===== src/rtl/bvm_pkg.sv =====
// Shared types and constants for the payment controller and the dispenser.
// Latency: none (declarations only).
// Backpressure: none (declarations only).
package bvm_pkg;

  // Width of every credit-valued signal (credit, change, price)
  localparam int CREDIT_W = 7;

  // Controller states
  typedef enum logic [2:0] {
    ST_COLLECT   = 3'd0,
    ST_ISSUE     = 3'd1,
    ST_WAIT_ACK  = 3'd2,
    ST_WAIT_DONE = 3'd3,
    ST_CHANGE    = 3'd4
  } bvm_state_e;

  // Beverage codes, identical to the dispenser's BVMin encoding
  localparam logic [1:0] BEV_WATER  = 2'b00;
  localparam logic [1:0] BEV_MILK   = 2'b01;
  localparam logic [1:0] BEV_TEA    = 2'b10;
  localparam logic [1:0] BEV_COFFEE = 2'b11;

  // Credit units represented by each coin code
  function automatic logic [3:0] coin_value(input logic [1:0] coin_type);
    logic [3:0] v;
    case (coin_type)
      2'b00:   v = 4'd1;
      2'b01:   v = 4'd2;
      2'b10:   v = 4'd5;
      default: v = 4'd10;
    endcase
    return v;
  endfunction

endpackage


===== src/rtl/bvm_payment_ctrl_if.sv =====
// Coin/selection inputs, dispenser handshake and status outputs of the controller.
// Latency: none (wiring only).
// Backpressure: BVMd is held until the dispenser raises BVMvalid.
interface bvm_payment_ctrl_if;
  import bvm_pkg::*;

  logic                coin_valid;
  logic [1:0]          coin_type;
  logic                sel_valid;
  logic [1:0]          sel;
  logic                cancel;
  logic                BVMvalid;
  logic                BVMd;
  logic [1:0]          BVMin;
  logic [CREDIT_W-1:0] credit;
  logic                ready;
  logic                coin_reject;
  logic                sel_reject;
  logic                change_valid;
  logic [CREDIT_W-1:0] change_amt;

  // Environment side: coin mechanism, keypad and dispenser
  modport master (
    output coin_valid, coin_type, sel_valid, sel, cancel, BVMvalid,
    input  BVMd, BVMin, credit, ready, coin_reject, sel_reject,
           change_valid, change_amt
  );

  // Controller side
  modport slave (
    input  coin_valid, coin_type, sel_valid, sel, cancel, BVMvalid,
    output BVMd, BVMin, credit, ready, coin_reject, sel_reject,
           change_valid, change_amt
  );

endinterface


===== src/rtl/bvm_price_lut.sv =====
// Maps a beverage code to its price in credit units.
// Latency: combinational.
// Backpressure: none.
module bvm_price_lut
  import bvm_pkg::*;
#(
  parameter int unsigned PRICE_WATER  = 5,
  parameter int unsigned PRICE_MILK   = 10,
  parameter int unsigned PRICE_TEA    = 15,
  parameter int unsigned PRICE_COFFEE = 20
) (
  input  logic [1:0]          sel,
  output logic [CREDIT_W-1:0] price
);

  // Price lookup by beverage code
  always_comb begin
    price = CREDIT_W'(PRICE_WATER);
    case (sel)
      BEV_WATER:  price = CREDIT_W'(PRICE_WATER);
      BEV_MILK:   price = CREDIT_W'(PRICE_MILK);
      BEV_TEA:    price = CREDIT_W'(PRICE_TEA);
      BEV_COFFEE: price = CREDIT_W'(PRICE_COFFEE);
      default:    price = CREDIT_W'(PRICE_WATER);
    endcase
  end

endmodule


===== src/rtl/bvm_payment_ctrl.sv =====
// Coin credit accumulator and selection checker driving the dispenser request.
// Latency: BVMd rises on the edge that accepts a selection; change strobes one cycle after dispense ends.
// Backpressure: BVMd held until BVMvalid (or timeout); coins/selections rejected while not in COLLECT.
module bvm_payment_ctrl
  import bvm_pkg::*;
#(
  parameter int unsigned PRICE_WATER  = 5,
  parameter int unsigned PRICE_MILK   = 10,
  parameter int unsigned PRICE_TEA    = 15,
  parameter int unsigned PRICE_COFFEE = 20,
  parameter int unsigned MAX_CREDIT   = 100,
  parameter int unsigned ACK_TIMEOUT  = 4
) (
  input logic               BVMclk,
  input logic               BVMrst,
  bvm_payment_ctrl_if.slave bus
);

  localparam logic [2:0] COLLECT   = ST_COLLECT;
  localparam logic [2:0] ISSUE     = ST_ISSUE;
  localparam logic [2:0] WAIT_ACK  = ST_WAIT_ACK;
  localparam logic [2:0] WAIT_DONE = ST_WAIT_DONE;
  localparam logic [2:0] CHANGE    = ST_CHANGE;

  localparam logic [7:0] MAX_C    = 8'(MAX_CREDIT);
  // Last timer value before abort: WAIT_ACK lasts exactly ACK_TIMEOUT cycles
  localparam logic [7:0] TMO_LAST = 8'(ACK_TIMEOUT - 1);

  logic [2:0]          state;
  logic [7:0]          timer;
  logic [CREDIT_W-1:0] price;
  logic [7:0]          coin_sum;
  logic                coin_fits;
  logic                sel_ok;
  logic [CREDIT_W-1:0] sel_left;

  bvm_price_lut #(
    .PRICE_WATER  (PRICE_WATER),
    .PRICE_MILK   (PRICE_MILK),
    .PRICE_TEA    (PRICE_TEA),
    .PRICE_COFFEE (PRICE_COFFEE)
  ) u_price (
    .sel   (bus.sel),
    .price (price)
  );

  // Credit arithmetic in 8 bits so an over-limit coin cannot wrap into range
  always_comb begin
    coin_sum  = {1'b0, bus.credit} + {4'b0000, coin_value(bus.coin_type)};
    coin_fits = (coin_sum <= MAX_C);
    sel_ok    = ({1'b0, bus.credit} >= {1'b0, price});
    sel_left  = bus.credit - price;
  end

  // Transaction FSM; every output is a register updated here
  always_ff @(posedge BVMclk) begin
    if (BVMrst) begin
      state            <= COLLECT;
      timer            <= '0;
      bus.credit       <= '0;
      bus.BVMd         <= 1'b0;
      bus.BVMin        <= 2'b00;
      bus.ready        <= 1'b1;
      bus.coin_reject  <= 1'b0;
      bus.sel_reject   <= 1'b0;
      bus.change_valid <= 1'b0;
      bus.change_amt   <= '0;
    end else begin
      // Pulses default low; anything arriving mid-transaction is bounced
      bus.coin_reject  <= (state != COLLECT) && bus.coin_valid;
      bus.sel_reject   <= (state != COLLECT) && bus.sel_valid;
      bus.change_valid <= 1'b0;
      case (state)
        COLLECT: begin
          if (bus.cancel) begin
            bus.change_amt   <= bus.credit;
            bus.credit       <= '0;
            bus.change_valid <= 1'b1;
            bus.ready        <= 1'b0;
            bus.coin_reject  <= bus.coin_valid;
            state            <= CHANGE;
          end else if (bus.sel_valid && sel_ok) begin
            // Displayed credit stays until the transaction completes
            bus.BVMin       <= bus.sel;
            bus.change_amt  <= sel_left;
            bus.BVMd        <= 1'b1;
            bus.ready       <= 1'b0;
            bus.coin_reject <= bus.coin_valid;
            state           <= ISSUE;
          end else begin
            bus.sel_reject <= bus.sel_valid;
            if (bus.coin_valid) begin
              if (coin_fits) begin
                bus.credit <= coin_sum[CREDIT_W-1:0];
              end else begin
                bus.coin_reject <= 1'b1;
              end
            end
          end
        end
        ISSUE: begin
          timer <= '0;
          state <= WAIT_ACK;
        end
        WAIT_ACK: begin
          if (bus.BVMvalid) begin
            // Drop the request on acknowledge so a freed dispenser is not re-triggered
            bus.BVMd <= 1'b0;
            state    <= WAIT_DONE;
          end else if (timer == TMO_LAST) begin
            bus.BVMd         <= 1'b0;
            bus.change_amt   <= bus.credit;
            bus.credit       <= '0;
            bus.change_valid <= 1'b1;
            state            <= CHANGE;
          end else begin
            timer <= timer + 8'd1;
          end
        end
        WAIT_DONE: begin
          if (!bus.BVMvalid) begin
            bus.credit       <= '0;
            bus.change_valid <= 1'b1;
            state            <= CHANGE;
          end
        end
        CHANGE: begin
          bus.ready <= 1'b1;
          state     <= COLLECT;
        end
        default: begin
          bus.BVMd  <= 1'b0;
          bus.ready <= 1'b1;
          state     <= COLLECT;
        end
      endcase
    end
  end

endmodule


===== src/flat_wrapper.sv =====
// flat-port wrapper written by rule: the top's interface ports become plain ports
module bvm_payment_ctrl_flat import bvm_pkg::*;
#(
  parameter int unsigned PRICE_WATER  = 5,
  parameter int unsigned PRICE_MILK   = 10,
  parameter int unsigned PRICE_TEA    = 15,
  parameter int unsigned PRICE_COFFEE = 20,
  parameter int unsigned MAX_CREDIT   = 100,
  parameter int unsigned ACK_TIMEOUT  = 4
)
  (BVMclk, BVMrst, bus_coin_valid, bus_coin_type, bus_sel_valid, bus_sel, bus_cancel, bus_BVMvalid, bus_BVMd, bus_BVMin, bus_credit, bus_ready, bus_coin_reject, bus_sel_reject, bus_change_valid, bus_change_amt);
  bvm_payment_ctrl_if bus_i ();
  input logic BVMclk;
  input logic BVMrst;
  input wire logic [$bits(bus_i.coin_valid)-1:0] bus_coin_valid;
  input wire logic [$bits(bus_i.coin_type)-1:0] bus_coin_type;
  input wire logic [$bits(bus_i.sel_valid)-1:0] bus_sel_valid;
  input wire logic [$bits(bus_i.sel)-1:0] bus_sel;
  input wire logic [$bits(bus_i.cancel)-1:0] bus_cancel;
  input wire logic [$bits(bus_i.BVMvalid)-1:0] bus_BVMvalid;
  output wire logic [$bits(bus_i.BVMd)-1:0] bus_BVMd;
  output wire logic [$bits(bus_i.BVMin)-1:0] bus_BVMin;
  output wire logic [$bits(bus_i.credit)-1:0] bus_credit;
  output wire logic [$bits(bus_i.ready)-1:0] bus_ready;
  output wire logic [$bits(bus_i.coin_reject)-1:0] bus_coin_reject;
  output wire logic [$bits(bus_i.sel_reject)-1:0] bus_sel_reject;
  output wire logic [$bits(bus_i.change_valid)-1:0] bus_change_valid;
  output wire logic [$bits(bus_i.change_amt)-1:0] bus_change_amt;
  assign bus_i.coin_valid = bus_coin_valid;
  assign bus_i.coin_type = bus_coin_type;
  assign bus_i.sel_valid = bus_sel_valid;
  assign bus_i.sel = bus_sel;
  assign bus_i.cancel = bus_cancel;
  assign bus_i.BVMvalid = bus_BVMvalid;
  assign bus_BVMd = bus_i.BVMd;
  assign bus_BVMin = bus_i.BVMin;
  assign bus_credit = bus_i.credit;
  assign bus_ready = bus_i.ready;
  assign bus_coin_reject = bus_i.coin_reject;
  assign bus_sel_reject = bus_i.sel_reject;
  assign bus_change_valid = bus_i.change_valid;
  assign bus_change_amt = bus_i.change_amt;
  bvm_payment_ctrl #(.PRICE_WATER(PRICE_WATER), .PRICE_MILK(PRICE_MILK), .PRICE_TEA(PRICE_TEA), .PRICE_COFFEE(PRICE_COFFEE), .MAX_CREDIT(MAX_CREDIT), .ACK_TIMEOUT(ACK_TIMEOUT)) u_core (.BVMclk(BVMclk), .BVMrst(BVMrst), .bus(bus_i));
endmodule

===== config.mk =====
export PLATFORM = asap7
export DESIGN_NAME = bvm_payment_ctrl_flat
export DESIGN_NICKNAME = d
export VERILOG_FILES = /design/src/rtl/bvm_pkg.sv /design/src/rtl/bvm_payment_ctrl_if.sv /design/src/rtl/bvm_price_lut.sv /design/src/rtl/bvm_payment_ctrl.sv /design/src/flat_wrapper.sv
export SDC_FILE = /design/constraint.sdc
export NUM_CORES = 1
export LEC_CHECK = 0
export CAP_MARGIN = 20
export CORE_UTILIZATION = 45
export CORNER = WC
export DETAILED_ROUTE_END_ITERATION = 10
export DONT_BUFFER_PORTS = 1
export GPL_ROUTABILITY_DRIVEN = 0
export HOLD_SLACK_MARGIN = 6.0
export PLACE_DENSITY_LB_ADDON = 0.25
export SYNTH_ARGS = -nofsm -noshare
export SYNTH_HDL_FRONTEND = slang
export SYNTH_SLANG_ARGS = --single-unit
export TNS_END_PERCENT = 20

===== constraint.sdc =====
# times in ps, capacitances in fF
create_clock -name BVMclk -period 1030 [get_ports BVMclk]
set_clock_uncertainty 5 [all_clocks]
set_input_delay 206 -clock BVMclk [delete_from_list [all_inputs] [get_ports BVMclk]]
set_output_delay 206 -clock BVMclk [all_outputs]
set_load 0.5 [all_outputs]

==> qor.log <==
[run_status] result of the run finished, final reports clean
[cts] CTS Buf Count 5
[place] standard cell area after detailed placement 32.53 sq um
[cts] number of buffers added for setup after CTS 0
[place] final HPWL from detailed placement 447.3 um
[global_routing] global-route wire length before repair 945 um
[timing] RSZ-0062 raised after global routing no
[timing] worst slew margin relative to its limit 0.3016
[critical_path] critical path endpoint category register
[finish] diodes inserted 0
[hold_path] Min-Delay Path Class register to register
[critical_path] Crit path max-delay family compound AO/OA/AOI/OAI gates
[timing] fin crit period 767.5 ps
[yosys] Cell Area, Synth 33.45 sq um
[yosys] sequential area share after synthesis 0.2790
[critical_path] CP Max Fanout 9
[cts] TritonCTS clock tree done
[timing] maximum clock frequency 1303 MHz
[floorplan] Core Area 71.86 sq um
[yosys] Synth Warn # 1
[run] max-cap violation count 0
[pwr] power density relative to cell area 2506 nW/um^2
[detailed_routing] average routed wire per standard cell 1.809 um
[finish] final net count 274
[floorplan] Die Width 10.62 um
[yosys] most frequent cells after synthesis INVx1_ASAP7_75t_R (34), DFFHQNx1_ASAP7_75t_R (32), BUFx2_ASAP7_75t_R (23), AND2x2_ASAP7_75t_R (21), OA21x2_ASAP7_75t_R (21)
[yosys] cells taking the most area after synthesis DFFHQNx1_ASAP7_75t_R (28%), OA21x2_ASAP7_75t_R (6.4%), AND2x2_ASAP7_75t_R (5.5%)
[critical_path] Max stage delay on crit path 136 ps
[yosys] post-synthesis cell type with the largest combined area DFFHQNx1_ASAP7_75t_R
[critical_path] CP Cell Sequence AND2x2, FAx1, FAx1, MAJx2, OA21x2, OR4x2, OA211x2, OA211x2, AND2x4, AO32x1
[place] I/O Buffers 0
[detailed_routing] violation count after the first detailed-route iteration 66
[timing] Tcrit/Tclk final 0.7451
[detailed_routing] number of DRC violations after detailed routing 0
[finish] Post-Layout Inst Area 33.24 sq um
[global_routing] overflow left after global routing 0
[yosys] nets in the synthesized netlist 299
[yosys] top-count cell post-synth INVx1_ASAP7_75t_R
[pwr] Static Leakage 392.5 nW
[cts] CTS clock-pin slew for the worst setup and hold paths 50 ps
[finish] layout overhead on the synthesized area -0.6117%
[yosys] average size of a mapped cell 0.1169 sq um
[cts] # clock sinks 32
[floorplan] Starting Density 0.4654
[critical_path] crit path kind register to register
[timing] final number of hold-violating endpoints 0
[detailed_routing] routed vias/inst 6.858
[critical_path] WP buf/inv 0
[critical_path] type of origin of the critical path register
[critical_path] CP max stage cell DFFHQNx1_ASAP7_75t_R
[yosys] fraction of synthesized cell area taken by the top area cell type 0.2790
[global_routing] GRT Total Usage 0.06566
[finish] share of the core filled with cells 0.4626
[timing] transition time of the tightest slew-check pin 223.5 ps
[floorplan] height of the die 10.62 um
[critical_path] required time at the endpoint of the critical path 1100 ps
[detailed_routing] Antenna Nets Post-Route 0
[floorplan] count of pins on the block boundary 31
[cts] clock tree buffer depth 2
[yosys] number of flip-flops and latches in the synthesized netlist 32
[pwr] IR drop worst, VDD 0.5234 mV
[floorplan] row count 31
[yosys] post-synthesis async set-or-reset flop share 0
[timing] Final TNS setup 0 ps
[timing] Finish-stage setup viols 0
[yosys] count of mapped cells out of synthesis 286
[cts] Post-CTS Hold Buffers 0
[detailed_routing] total via count in the routed design 2222
[critical_path] worst endpoint data arrival time 838 ps
[detailed_routing] Post-Route WL 586 um
[cts] number of H-tree levels 2
[pwr] final total power 83.30 uW
[cts] worst-skew pair later-pin latency 77 ps
[finish] layout cell share with drive strength beyond 1 0.3397
[finish] Filler cells 400
[cts] Resize count post-CTS 0
[floorplan] area of the die 112.8 sq um
[global_routing] via count of the first global-routing pass 2015
[cts] Root Driver BUFx2_ASAP7_75t_R
[timing] Final Max Tran Viols 0
[yosys] flip-flop cell with the highest count after synthesis DFFHQNx1_ASAP7_75t_R
[global_routing] largest net degree at the start of global routing 24
[yosys] count of distinct cell types in the synthesized netlist 34
[detailed_routing] number of detailed-route iterations in the first pass 4
==> registers in the layout (all words and copies together) (netlist names) <==
signal / cells
u_core.timer: 8
u_core.bus.coin_reject: 1
u_core.bus.change_valid: 1
u_core.bus.credit: 7
u_core.bus.ready: 1
u_core.bus.change_amt: 7
u_core.bus.sel_reject: 1
u_core.bus.BVMin: 2
u_core.bus.BVMd: 1
u_core.state: 3
==> cell type report <==
type,instances,area (sq um),area share
flip-flops and latches,32,9.331,0.2807
clock buffers,7,0.6415,0.01930
clock inverters,1,0.07290,0.002193
well taps,62,1.808,0.05439
multi-input cells,188,19.90,0.5987
inverters,34,1.487,0.04474
==> per-stage QoR <==
stage | std cells | setup WS (ps) | hold slack (ps)
5_1_grt | 324 | 245.9 | 100.2
4_1_cts | 324 | 267.7 | 99.17
2_1_floorplan | 286 | 157.0 | 94.35
3_3_place_gp | 316 | 207.2 | 99.54
3_5_place_dp | 316 | 197.6 | 99.12
6_report | 324 | 262.5 | 98.57
==> cells by family (layout without fill, tap and decap cells) <==
| group | Yosys count | count (layout) | share of synthesized area |
|---|---|---|---|
| AO/OA/AOI/OAI | 76 | 76 | 0.2507 |
| XOR/XNOR | 12 | 12 | 0.05754 |
| adder cells (fa/ha/maj) | 4 | 4 | 0.02223 |
| buffers and inverters | 66 | 42 | 0.1260 |
| flip-flops | 32 | 32 | 0.2790 |
| AND/OR/NAND/NOR | 96 | 96 | 0.2646 |
==> layer usage <==
| layer | up-vias | routed length [um] | global-route usage |
|---|---|---|---|
| M1 | 893 | - | - |
| M2 | 1176 | 235 | 0.1538 |
| M3 | 135 | 251 | 0.1155 |
| M4 | 18 | 71 | 0.03048 |
| M5 | 0 | 27 | 0.02265 |
| M6 | 0 | 0 | 0 |
| M7 | - | 0 | 0 |
==> tightest hold or removal path, cell delays in order (launching register included) <==
cell	delay, ps
DFFHQNx1_ASAP7_75t_R	92
NAND2x1_ASAP7_75t_R	17
AND3x1_ASAP7_75t_R	23
==> placed cells by master (no fill, tap or decap), drive strengths merged, types with 2 or more instances in the layout <==
cell type  synthesis  layout
AO21              18      18
AO31               2       2
XNOR2              8       8
NOR2              20      20
AND3              13      13
OA211             15      15
OR4                5       5
OA21              21      21
OR2                3       3
XOR2               4       4
INV               34      35
OAI21              9       9
AND2              22      22
DFFHQN            32      32
OR3               13      13
NAND2             11      11
AO32               4       4
AND4               6       6
BUF               32       7
FA                 3       3
AOI21              5       5
==> report_power, final <==
group,switching [mW],internal (mW)
registers,0.00289,0.0336
logic,0.0136,0.0145
clock network,0.0101,0.00811
==> path summary, 6_finish.rpt <==
| path | from | endpoint | slack [ps] | depth (start not counted) |
|---|---|---|---|---|
| setup / recovery | u_core.bus.credit[0]$_SDFFE_PP0P_ | u_core.bus.credit[1]$_SDFFE_PP0P_ | 263 | 10 |
| hold / removal | u_core.timer[3]$_SDFFE_PP0P_ | u_core.timer[3]$_SDFFE_PP0P_ | 99 | 2 |
| hold reg to reg | u_core.timer[3]$_SDFFE_PP0P_ | u_core.timer[3]$_SDFFE_PP0P_ | 99 | 2 |
| setup reg to reg | u_core.bus.credit[0]$_SDFFE_PP0P_ | u_core.bus.credit[1]$_SDFFE_PP0P_ | 263 | 10 |
(Power assumes the default switching activity.)
